### src/rtl/rotary_quad_decoder.sv
// Rotary encoder front end. It synchronizes and debounces the raw quadrature
// pins, decodes detents and direction, and keeps a wrapping detent count.
// r_event is a clean level that rises once per detent. r_dir settles at least
// one cycle before that rise.
module rotary_quad_decoder #(
    parameter int DEBOUNCE_CYCLES = 1000,
    parameter int POS_W           = 8
) (
    input  logic             clk,
    input  logic             rst,
    input  logic             rot_a,
    input  logic             rot_b,
    output logic             r_event,
    output logic             r_dir,
    output logic             r_step,
    output logic [POS_W-1:0] pos
);

    localparam int CNT_W = (DEBOUNCE_CYCLES > 1) ? $clog2(DEBOUNCE_CYCLES) : 1;
    localparam logic [CNT_W-1:0] CNT_LAST = CNT_W'(DEBOUNCE_CYCLES - 1);

    // Cycles after reset before q1 reflects the real pins. The sync and
    // debounce flops reset to 0, so an encoder resting at 11 would otherwise
    // look like 00 for a while and arm the detector too early.
    localparam int SETTLE   = DEBOUNCE_CYCLES + 3;
    localparam int SETTLE_W = $clog2(SETTLE + 1);
    localparam logic [SETTLE_W-1:0] SETTLE_LAST = SETTLE_W'(SETTLE);

    // Bit 0 is channel A and bit 1 is channel B.
    logic [1:0]          meta;
    logic [1:0]          sync;
    logic [1:0]          db;
    logic [CNT_W-1:0]    cnt [2];
    logic                a_db;
    logic                b_db;
    logic                q1;
    logic                q2;
    logic                q1_d;
    logic                armed;
    logic [SETTLE_W-1:0] settle_cnt;
    logic                rise;
    logic                rise_d;

    assign a_db = db[0];
    assign b_db = db[1];
    assign rise = q1 & ~q1_d & armed;

    // Two-flop synchronizer per channel for the asynchronous pins.
    // NOTE: sequential state uses non-blocking assignments so every flop
    // samples pre-edge values, independent of block ordering.
    always_ff @(posedge clk or posedge rst) begin
        if (rst) begin
            meta <= '0;
            sync <= '0;
        end else begin
            meta <= {rot_b, rot_a};
            sync <= meta;
        end
    end

    // Per-channel debounce: db flips only after DEBOUNCE_CYCLES consecutive disagreeing cycles.
    always_ff @(posedge clk or posedge rst) begin
        if (rst) begin
            db <= '0;
            for (int i = 0; i < 2; i++) begin
                cnt[i] <= '0;
            end
        end else begin
            for (int i = 0; i < 2; i++) begin
                if (sync[i] == db[i]) begin
                    cnt[i] <= '0;
                end else if (cnt[i] == CNT_LAST) begin
                    db[i]  <= sync[i];
                    cnt[i] <= '0;
                end else begin
                    cnt[i] <= cnt[i] + CNT_W'(1);
                end
            end
        end
    end

    // Quadrature decode: q1 marks the detent half (11/00), q2 the direction half (01/10).
    always_ff @(posedge clk or posedge rst) begin
        if (rst) begin
            q1 <= 1'b0;
            q2 <= 1'b0;
        end else begin
            case ({a_db, b_db})
                2'b11:   q1 <= 1'b1;
                2'b00:   q1 <= 1'b0;
                default: q1 <= q1;
            endcase
            case ({a_db, b_db})
                2'b01:   q2 <= 1'b1;
                2'b10:   q2 <= 1'b0;
                default: q2 <= q2;
            endcase
        end
    end

    // Arming: wait for the front end to settle, then arm on the first q1 == 0.
    always_ff @(posedge clk or posedge rst) begin
        if (rst) begin
            settle_cnt <= '0;
            armed      <= 1'b0;
        end else begin
            if (settle_cnt != SETTLE_LAST) begin
                settle_cnt <= settle_cnt + SETTLE_W'(1);
            end
            if (settle_cnt == SETTLE_LAST && !q1) begin
                armed <= 1'b1;
            end
        end
    end

    // Detent edge: latch direction, move the counter, then raise r_event and r_step together.
    always_ff @(posedge clk or posedge rst) begin
        if (rst) begin
            q1_d    <= 1'b0;
            rise_d  <= 1'b0;
            r_event <= 1'b0;
            r_step  <= 1'b0;
            r_dir   <= 1'b0;
            pos     <= '0;
        end else begin
            q1_d    <= q1;
            rise_d  <= rise;
            r_event <= q1_d & armed;
            r_step  <= rise_d;
            if (rise) begin
                r_dir <= q2;
                pos   <= q2 ? pos + POS_W'(1) : pos - POS_W'(1);
            end
        end
    end

endmodule

### config.mk
export PLATFORM = ihp-sg13g2
export DESIGN_NAME = rotary_quad_decoder
export DESIGN_NICKNAME = d
export VERILOG_FILES = /design/src/rtl/rotary_quad_decoder.sv
export SDC_FILE = /design/constraint.sdc
export NUM_CORES = 1
export LEC_CHECK = 0
export BUFFER_PORTS_ARGS = -buffer_cell sg13g2_buf_2
export CORE_MARGIN = 20
export CORE_UTILIZATION = 53
export DETAILED_ROUTE_END_ITERATION = 6
export GPL_TIMING_DRIVEN = 0
export PLACE_DENSITY = 0.77
export SLEW_MARGIN = 40
export SYNTH_ARGS = -nofsm -noshare
export SYNTH_HDL_FRONTEND = slang
export SYNTH_SLANG_ARGS = --single-unit
### constraint.sdc
create_clock -name clk -period 1.2 [get_ports clk]
set_clock_uncertainty 0.1 [all_clocks]
set_input_delay 0.12 -clock clk [delete_from_list [all_inputs] [get_ports clk]]
set_output_delay 0.12 -clock clk [all_outputs]
set_load 0.02 [all_outputs]
==> metrics.cfg, run 1 <==
[sta]
timing.final.crit_share_pct = 93.4
tns_setup_ps = 0
min_period_ps = 1120
finalWorstSetupSlack_ps = 79.2
report.final.hold_viol_count = 0
setup_repair_after_global_routing_missed_its_margin = no
worst_slew_margin_rel_pct = 86.5
tightest_slew_ps = 338
fmax_mhz = 892
fin_max_slew_vios = 0
setup_viol_count_final = 0
number_of_max_fanout_violations_in_the_final_report = 0

[routing]
wl_metal4_um = 104
finalWirelength_mm = 5.22
vias = 1529
vias_per_cell = 5.84
dr.pass1.iters = 6
detailedRoute.firstIterationViolations = 82
remaining_drc_errors = 0
drt-wirelength-per-cell_um = 19.9
metal3_wirelength_mm = 2.11
detail-route-antenna-nets = 0
drt-metal2-wl_mm = 3.00

[layout]
num-fill-cells = 378
finalCoreUtilization_pct = 62.9
diodes = 0
synthToLayoutAreaGrowth_pct = 9.73
finalNetCount = 264
multiInputGateArea_mm2 = 0.00154
ratio_of_cells_with_drive_above_1_in_the_final_layout_pct = 12.6
area.sequential_mm2 = 0.00255
final-instance-count-excl-fill = 262

[worst_setup_path]
setup.worst_path.start_class = register
cp_data_arrival_time_ps = 1140
critical-path-max-stage-delay_ps = 220
critical_path.slowest_cell = dfrbpq_2
critPathMaxFanout = 8
rrSetupSlack_ps = 80
crit_chain = nand3_1 > buf_4 > or4_1 > nor2_1 > mux2_1
logic_depth_of_the_worst_register_to_register_path = 5
critical_path_required_ps = 1220
endpoint_kind = register
timing_worst_setup_path_type = reg2reg

[floorplanning]
dieHeight_um = 129
design.die.area_mm2 = 0.0167
ports_placed_on_the_boundary = 15
floorplan.initialDensity_pct = 57.3
well_tap_count = 0
core-area_mm2 = 0.00738
floorplan.rows = 22
dieWidth_um = 129

[clock_tree]
cts_tree = done
cts-root-to-sink-buffers = 2
insertion_delay_ps = 230
root_buffer = buf_4
h-tree-depth = 3
clock_sink_count = 52
cts_inserted_buffers = 9
clock_input_transition_at_the_sequential_cells_of_the_worst_setup_and_hold_paths_ps = 50

[synth]
yosysWarnings = 1
postSynthAreaPerCell_um2 = 19.2
syn_nets = 225
synthesis.area_mm2 = 0.00423
synth_cell_types = 26
synth.ff_latch_count = 52
ys.flop_type = dfrbpq_1
ys_seq_area_share_pct = 60.2
post_synthesis_instance_total = 221

[hold_path]
hold_path.class = reg2reg
worst_hold_path.num_cells = 0

[global_routing]
grt_pass1_vias = 1540
first_pass_grt_wire_length_mm = 8.81
grt_util_all_layers_pct = 4.81
globalRoute.totalOverflow = 0
antenna_found_initial = 0
grt_start_max_net_pins = 9

[power]
peak_vdd_ir_mv = 6.04
powerDensity_mw_per_mm2 = 655
power.total_uw = 3040
leakage_uw = 0.191

[place]
dpl_worst_slack_ps = 12.2
place_congestion = 0.480
place.detailed.instances = 245
dp_hpwl_mm = 3.91
port_buffers = 14

[outcome]
run_status = finished, final reports clean

[flow_run]
cap_violations = 0

==> per-layer routing <==
layer,up-vias,GRT usage (%),share of wire [%]
Metal5,-,0,0
Metal4,0,0.314,2.0
Metal3,12,6.94,40
Metal1,866,-,-
Metal2,651,12.7,58
==> area by class of cell <==
class / count / share of cell area, %
Sequential cell: 52 / 55.0
Clock inverter: 4 / 0.469
Multi-Input combinational cell: 145 / 33.1
Inverter: 20 / 2.38
Timing Repair Buffer: 28 / 5.31
Buffer: 4 / 0.938
Clock buffer: 9 / 2.81
==> logic make-up (layout without fill, tap and decap cells) <==
family          Yosys count  after routing  synth area share (%)
xor+xnor                 31             31                  10.6
flops                    52             52                  60.2
mux                       3              3                  1.29
compound gates           28             28                  6.26
buf+inv                  24             65                  3.60
simple gates             83             83                  18.0
==> synthesized netlist by cell type, types with 4 or more instances <==
master	count	area (µm²)
xnor2_1	17	247
a21oi_1	17	154
inv_1	20	109
o21ai_1	9	81.6
and2_1	4	36.3
nor2b_1	4	36.3
nand2_1	10	72.6
dfrbpq_1	52	2550
or2_1	5	45.4
nand4_1	9	98.0
xor2_1	14	203
nor2_1	21	152
nand3_1	12	109
nor4_1	5	54.4
==> where the power goes <==
part	internal [µW]	switching (µW)
Combinational	20.8	35.5
Sequential	2350	12.7
Clock	286	344
==> placed cells by master, fill, tap and decap left out <==
| master | netlist | routed |
|---|---|---|
| a21oi_1 | 17 | 17 |
| a221oi_1 | 2 | 2 |
| and2_1 | 4 | 4 |
| and4_1 | 1 | 1 |
| buf_1 | 2 | 14 |
| buf_2 | 0 | 14 |
| buf_4 | 2 | 11 |
| dfrbpq_1 | 52 | 48 |
| dfrbpq_2 | 0 | 4 |
| dlygate4sd3_1 | 0 | 2 |
| inv_1 | 20 | 23 |
| inv_2 | 0 | 1 |
| mux2_1 | 3 | 3 |
| nand2_1 | 10 | 10 |
| nand2b_1 | 2 | 2 |
| nand3_1 | 12 | 12 |
| nand3b_1 | 2 | 2 |
| nand4_1 | 9 | 9 |
| nor2_1 | 21 | 20 |
| nor2_2 | 1 | 2 |
| nor2b_1 | 4 | 4 |
| nor3_1 | 3 | 3 |
| nor4_1 | 5 | 5 |
| nor4_2 | 1 | 1 |
| o21ai_1 | 9 | 9 |
| or2_1 | 5 | 5 |
| or3_1 | 1 | 1 |
| or4_1 | 2 | 2 |
| xnor2_1 | 17 | 17 |
| xor2_1 | 14 | 14 |
==> critical path: cells and delay by family (launching register included) <==
| kind | cells | cell delay [ps] |
|---|---|---|
| and+or+nand+nor | 3 | 390 |
| DFF | 1 | 220 |
| muxes | 1 | 190 |
| buffers and inverters | 1 | 110 |
==> flip-flops by register name, indices dropped and copies added (netlist names) <==
signal / count
cnt: 20
settle_cnt: 10
pos: 8
db: 2
meta: 2
sync: 2
armed: 1
q1: 1
q1_d: 1
q2: 1
r_dir: 1
r_event: 1
r_step: 1
rise_d: 1
==> path summary, 6_finish.rpt <==
kind / start / endpoint
max: cnt[10]$_DFF_PP0_ / db[0]$_DFFE_PP0P_
min: meta[0]$_DFF_PP0_ / sync[0]$_DFF_PP0_
max reg2reg: cnt[10]$_DFF_PP0_ / db[0]$_DFFE_PP0P_
min reg2reg: meta[0]$_DFF_PP0_ / sync[0]$_DFF_PP0_
max in group asynchronous: rst / cnt[1]$_DFF_PP0_
min in group asynchronous: rst / rise_d$_DFF_PP0_
==> stage by stage <==
step / area (µm²) / hold slack (ps)
floorplan: 4230 / 52.2
global placement: 4360 / 84.1
detailed placement: 4430 / 86.6
finish: 4640 / 95.1
global route: 4640 / 101
CTS: 4630 / 94.9
==> timing repair <==
item	CTS	global route
hold buffers	2	0
pin swaps	1	2
endpoints found under the hold margin	2	0
setup buffers	2	0
setup endpoints to repair	1	6
resized for setup	0	5
No activity file was read; power rests on OpenSTA's default activity.
==> inputs of run 2 (changes only) <==
--- a/config.mk
+++ b/config.mk
@@ -6,6 +6,7 @@
 export NUM_CORES = 1
 export LEC_CHECK = 0
 export BUFFER_PORTS_ARGS = -buffer_cell sg13g2_buf_2
+export CORE_ASPECT_RATIO = 1.75
 export CORE_MARGIN = 20
 export CORE_UTILIZATION = 53
 export DETAILED_ROUTE_END_ITERATION = 6
==> run 2 against run 1 <==
  * Die area rose by 1.7%
  * Maximum frequency down 1.4%
  * Critical path depth did not move
  * Flip-flop and latch count stayed put
  * Non-clock buffer count did not move
  * Via count grew 6.2%
  * Total power rose by 0.23%
  * Sequential share of layout area hardly changed
  * Clock-buffer cell count stayed put
  * Register-to-register slack got worse by 20 ps
  * Core utilization shrank 2.0 points
  * Clock power is 1% higher
  * Largest cell class unchanged
  * Largest power group unchanged
==> metrics.cfg, run 2 (same netlist as run 1, synthesis figures left out) <==
[outcome]
run_status = finished, final reports clean

[routing]
finalWirelength_mm = 5.74  ; +10%
detailedRoute.firstIterationViolations = 120  ; +46%
dr.pass1.iters = 4  ; -2
drt-metal2-wl_mm = 3.34  ; +11%
remaining_drc_errors = 0  ; unchanged
drt-wirelength-per-cell_um = 21.9  ; +10%
vias_per_cell = 6.20  ; +6.2%
detail-route-antenna-nets = 0  ; unchanged
vias = 1624  ; +6.2%
maxUsedRoutingLayer = Metal4
wl_metal4_um = 140  ; +35%
metal3_wirelength_mm = 2.26  ; +7.0%

[sta]
number_of_max_fanout_violations_in_the_final_report = 0  ; unchanged
tightest_slew_ps = 335  ; -3.12 ps
finalWorstSetupSlack_ps = 63.4  ; -15.8 ps
tns_setup_ps = 0  ; unchanged
fin_max_slew_vios = 0  ; unchanged
timing.final.crit_share_pct = 94.7  ; +1.3 points
worst_slew_margin_rel_pct = 86.6  ; +0.12 points
fmax_mhz = 880  ; -1.4%
hold-worst-slack_ps = 97.3  ; +2.27 ps
setup_repair_after_global_routing_missed_its_margin = yes
min_period_ps = 1140  ; +15.8 ps
report.final.hold_viol_count = 0  ; unchanged
setup_viol_count_final = 0  ; unchanged

[clock_tree]
clock_input_transition_at_the_sequential_cells_of_the_worst_setup_and_hold_paths_ps = 50  ; about the same
root_buffer = buf_4
h-tree-depth = 3  ; unchanged
clock_sink_count = 52  ; unchanged
cts-root-to-sink-buffers = 2  ; unchanged
insertion_delay_ps = 230  ; about the same
cts_tree = done
cts_inserted_buffers = 9  ; unchanged

[layout]
num-fill-cells = 404  ; +6.9%
max_flop_register = cnt
biggestRegsByFlops = cnt x20, settle_cnt x10, pos x8
post-route-cell-area_mm2 = 0.00464  ; about the same
mostFrequentLayoutCells = dfrbpq_1 (50), inv_1 (23), nor2_1 (20), xnor2_1 (17), a21oi_1 (17)
largest_reg_flops = 20  ; unchanged
diodes = 0  ; unchanged
finalCoreUtilization_pct = 60.9  ; -2.0 points
synthToLayoutAreaGrowth_pct = 9.64  ; about the same
finalNetCount = 264  ; unchanged
commonest_non_fill_non_tap_cell_in_the_layout = dfrbpq_1
ratio_of_cells_with_drive_above_1_in_the_final_layout_pct = 11.8  ; -0.76 points

[floorplanning]
floorplan.rows = 30  ; +36%
dieWidth_um = 108  ; -17%
floorplan.initialDensity_pct = 55.5  ; -1.8 points
ports_placed_on_the_boundary = 15  ; unchanged
design.die.area_mm2 = 0.0170  ; +1.7%
core-area_mm2 = 0.00762  ; +3.2%
dieHeight_um = 158  ; +22%
well_tap_count = 0  ; unchanged

[global_routing]
first_pass_grt_wire_length_mm = 9.71  ; +10%
grt_pass1_vias = 1604  ; +4.2%
grt_util_all_layers_pct = 5.36  ; +0.55 points
grt_start_max_net_pins = 9  ; unchanged
antenna_found_initial = 0  ; unchanged
globalRoute.totalOverflow = 0  ; unchanged

[worst_setup_path]
critical_path_required_ps = 1210  ; about the same
setup.worst_path.start_class = register
endpoint_kind = register
cp_data_arrival_time_ps = 1150  ; about the same
critPathMaxFanout = 8  ; unchanged
timing_worst_setup_path_type = reg2reg

[power]
peak_vdd_ir_mv = 3.60  ; -40%
powerDensity_mw_per_mm2 = 657  ; +0.31%
leakage_uw = 0.204  ; +6.8%

[place]
port_buffers = 14  ; unchanged
place_congestion = 0.464  ; -3.4%
dp_hpwl_mm = 4.08  ; +4.4%
placement_stage_cell_area_mm2 = 0.00444  ; +0.16%
dpl_worst_slack_ps = 40.6  ; +28.4 ps

[flow_run]
cap_violations = 0  ; unchanged

[hold_path]
hold_path.class = reg2reg

==> run 2: changes by cell type in the layout (fill, tap and decap cells not counted) <==
cell	before	now
dfrbpq_1	48	50
dfrbpq_2	4	2
==> run 2: layer usage <==
metal | track usage (%) | up-vias
Metal2 | 15.4 | 735
Metal5 | 0 | -
Metal1 | - | 863
Metal3 | 6.96 | 26
Metal4 | 0.0576 | 0
==> run 2: cell type report <==
type,count,area (µm²),share of cell area (%)
Buffer,4,43.5,0.938
Sequential cell,52,2550,55.0
Clock inverter,4,21.8,0.469
Inverter,20,111,2.38
Multi-Input combinational cell,145,1540,33.1
Timing Repair Buffer,28,247,5.32
Clock buffer,9,131,2.81
==> run 2: worst paths after layout <==
kind / startpoint / end / slack, ps / cells after the start
worst max register to register: cnt[11]$_DFF_PP0_ / db[0]$_DFFE_PP0P_ / 60 / 5
worst min-delay path: meta[0]$_DFF_PP0_ / sync[0]$_DFF_PP0_ / 100 / 0
min in group asynchronous: rst / sync[0]$_DFF_PP0_ / 280 / 4
worst min register to register: meta[0]$_DFF_PP0_ / sync[0]$_DFF_PP0_ / 100 / 0
max in group asynchronous: rst / settle_cnt[0]$_DFFE_PP0P_ / 350 / 5
worst max-delay path: cnt[11]$_DFF_PP0_ / db[0]$_DFFE_PP0P_ / 60 / 5
==> run 2: critical path, stage by stage, from the launching register on <==
cell      delay [ps]
dfrbpq_1         230
nand3_1           90
buf_4            110
or4_1            220
nor2_1           100
mux2_1           180
==> run 2: report_power, final <==
part           total (µW)  switching (µW)  internal [µW]
Sequential           2360            12.6           2340
Clock                 636             350            286
Combinational        58.6            37.3           21.3
==> run 2: what timing repair did <==
item	CTS	global route
setup buffers	0	1
endpoints found under the hold margin	2	0
hold buffers	2	0
setup endpoints to repair	0	8
gates resized for setup	0	3
==> run 2: per-stage QoR <==
| step | power, µW | cells |
|---|---|---|
| final | 3050 | 262 |
| after global routing | 3150 | 262 |
| after CTS | 3080 | 261 |
| after detailed placement | 2440 | 246 |
| after global placement | 2430 | 235 |
| after floorplan | 2420 | 221 |
==> inputs of run 3 (changes only) <==
--- a/config.mk
+++ b/config.mk
@@ -11,7 +11,7 @@
 export CORE_UTILIZATION = 53
 export DETAILED_ROUTE_END_ITERATION = 6
 export GPL_TIMING_DRIVEN = 0
-export PLACE_DENSITY = 0.77
+export PLACE_DENSITY = 0.81
 export SLEW_MARGIN = 40
 export SYNTH_ARGS = -nofsm -noshare
 export SYNTH_HDL_FRONTEND = slang
==> constraint.sdc (replaced) <==
create_clock -name clk -period 1.2 [get_ports clk]
set_clock_uncertainty 0.1 [all_clocks]
set_input_delay 0 -clock clk [delete_from_list [all_inputs] [get_ports clk]]
set_output_delay 0 -clock clk [all_outputs]
set_load 0.02 [all_outputs]
==> run 3 against run 2 <==
  * Non-clock buffer count decreased by 1
  * Sequential share of layout area increased by 0.057 points
  * Clock power increased by 0.9%
  * Total power increased by 0.27%
  * Die area unchanged
  * Via count decreased by 3.6%
  * Flip-flop and latch count unchanged
  * Routed wire length decreased by 2.0%
  * Register-to-register slack improved by 20 ps
  * Largest cell class unchanged
==> metrics.cfg, run 3 (same netlist as run 1, synthesis figures left out) <==
[outcome]
run_status = finished, final reports clean

[sta]
tns_setup_ps = 0  ; unchanged
setup_repair_after_global_routing_missed_its_margin = no
min_period_ps = 1120  ; -16.8 ps
number_of_max_fanout_violations_in_the_final_report = 0  ; unchanged
worst_slew_margin_rel_pct = 87.0  ; +0.36 points
fmax_mhz = 893  ; +1.5%
setup_viol_count_final = 0  ; unchanged
fin_max_slew_vios = 0  ; unchanged
tightest_slew_ps = 326  ; -9.01 ps
report.final.hold_viol_count = 0  ; unchanged
hold-worst-slack_ps = 94.4  ; -2.92 ps
timing.final.crit_share_pct = 93.3  ; -1.4 points

[routing]
vias_per_cell = 6.00  ; -3.3%
dr.pass1.iters = 4  ; unchanged
remaining_drc_errors = 0  ; unchanged
drt-metal2-wl_mm = 3.42  ; +2.5%
drt-wirelength-per-cell_um = 21.5  ; -1.6%
detail-route-antenna-nets = 0  ; unchanged
vias = 1565  ; -3.6%
detailedRoute.firstIterationViolations = 101  ; -16%
metal3_wirelength_mm = 2.07  ; -8.5%
wl_metal4_um = 133  ; -5.0%
finalWirelength_mm = 5.62  ; -2.0%

[floorplanning]
dieHeight_um = 158  ; unchanged
dieWidth_um = 108  ; unchanged
ports_placed_on_the_boundary = 15  ; unchanged
core-area_mm2 = 0.00762  ; unchanged
floorplan.rows = 30  ; unchanged
well_tap_count = 0  ; unchanged
design.die.area_mm2 = 0.0170  ; unchanged
floorplan.initialDensity_pct = 55.5  ; unchanged

[layout]
commonest_non_fill_non_tap_cell_in_the_layout = dfrbpq_1
max_flop_register = cnt
ratio_of_cells_with_drive_above_1_in_the_final_layout_pct = 12.3  ; +0.43 points
mostFrequentLayoutCells = dfrbpq_1 (48), inv_1 (23), nor2_1 (21), xnor2_1 (17), a21oi_1 (17)
largest_reg_flops = 20  ; unchanged
finalNetCount = 263  ; -0.38%
biggestRegsByFlops = cnt x20, settle_cnt x10, pos x8
synthToLayoutAreaGrowth_pct = 9.69  ; about the same
final-instance-count-excl-fill = 261  ; -0.38%
diodes = 0  ; unchanged

[worst_setup_path]
crit_path_start = cnt[10]$_DFF_PP0_
crit-reg2reg-launch = cnt[10]$_DFF_PP0_
cp_data_arrival_time_ps = 1130  ; -20 ps
rr_endpoint = db[0]$_DFFE_PP0P_
endpoint_kind = register
critPathMaxFanout = 8  ; unchanged
worst_setup_path_endpoint = db[0]$_DFFE_PP0P_
timing_worst_setup_path_type = reg2reg
logic_depth_of_the_worst_register_to_register_path = 5  ; unchanged
rrSetupSlack_ps = 80  ; +20 ps
setup.worst_path.start_class = register
critical_path_required_ps = 1210  ; about the same

[clock_tree]
cts.repair_timing.setup_buffer_count = 0  ; unchanged
insertion_delay_ps = 230  ; about the same
cts_tree = done
cts_inserted_buffers = 9  ; unchanged
clock_sink_count = 52  ; unchanged
clock_input_transition_at_the_sequential_cells_of_the_worst_setup_and_hold_paths_ps = 50  ; about the same
cts-root-to-sink-buffers = 2  ; unchanged
root_buffer = buf_4
h-tree-depth = 3  ; unchanged

[hold_path]
hold_path.class = reg2reg

[global_routing]
grt_util_all_layers_pct = 5.09  ; -0.27 points
antenna_found_initial = 0  ; unchanged
first_pass_grt_wire_length_mm = 9.17  ; -5.5%
grt_pass1_vias = 1533  ; -4.4%
globalRoute.totalOverflow = 0  ; unchanged
grt_start_max_net_pins = 9  ; unchanged

[power]
leakage_uw = 0.207  ; +1.7%
powerDensity_mw_per_mm2 = 659  ; +0.23%
peak_vdd_ir_mv = 6.12  ; +70%

[place]
port_buffers = 14  ; unchanged
dp_hpwl_mm = 3.97  ; -2.5%
place.detailed.instances = 245  ; -0.41%
place_congestion = 0.474  ; +2.2%

[flow_run]
cap_violations = 0  ; unchanged

## run 3: cell types whose count changed in the layout (fill, tap and decap cells not counted)
cell           change
dfrbpq_1           -2
buf_1              -2
dfrbpq_2           +2
nor2_1             +1
dlygate4sd3_1      +1
nor2_2             -1
## run 3: worst min path at each step
| stage | cells after the start | startpoint | endpoint | slack, ps |
|---|---|---|---|---|
| 6_report | 0 | meta[0]$_DFF_PP0_ | sync[0]$_DFF_PP0_ | 90 |
| 2_1_floorplan | 0 | rot_a | meta[0]$_DFF_PP0_ | -70 |
| 3_3_place_gp | 1 | rot_a | meta[0]$_DFF_PP0_ | -9 |
| 5_1_grt | 0 | rise_d$_DFF_PP0_ | r_step$_DFF_PP0_ | 100 |
| 4_1_cts | 3 | rst | cnt[18]$_DFF_PP0_ | 2 |
| 3_5_place_dp | 1 | rot_a | meta[0]$_DFF_PP0_ | -9 |
## run 3: worst max-delay path, stage by stage (launching register included)
cell and delay, ps:
dfrbpq_2 220, nand3_1 90, buf_4 110, or4_1 210
nor2_1 100, mux2_1 180
## run 3: cell type report
type	instances	area, µm²
buffer	4	43.5
clock buffer	9	131
clock inverter	4	21.8
fill	390	2980
inverter	20	111
multi-input combinational	145	1530
sequential	52	2550
timing repair buffer	27	249
## run 3: report_power, final
part	internal (µW)	total, µW	switching (µW)
clock network	286	642	356
registers	2350	2360	12.5
logic	22.6	59.8	37.2
## run 3: metal layers
metal | vias up | part of all wire, % | track usage (%)
Metal5 | - | 0.018 | 0
Metal4 | 2 | 2.4 | 0.0576
Metal3 | 33 | 37 | 6.48
Metal2 | 670 | 61 | 14.8
Metal1 | 860 | - | -
## run 3: stage by stage
stage | utilization (%) | power [µW] | setup slack (ps) | area (µm²)
final | 60.9 | 3060 | 80.2 | 4640
after detailed placement | 58.2 | 2440 | 46.7 | 4430
after global routing | 60.9 | 3150 | 10.7 | 4640
after CTS | 60.6 | 3070 | 37.1 | 4620
after floorplan | - | 2420 | 152 | 4230
after global placement | 57.2 | 2430 | 74.8 | 4360
## run 3: timing repair
action	CTS	global route
hold buffers	2	1
gates resized for setup	0	4
endpoints found under the setup margin	0	9
hold endpoints to repair	2	2
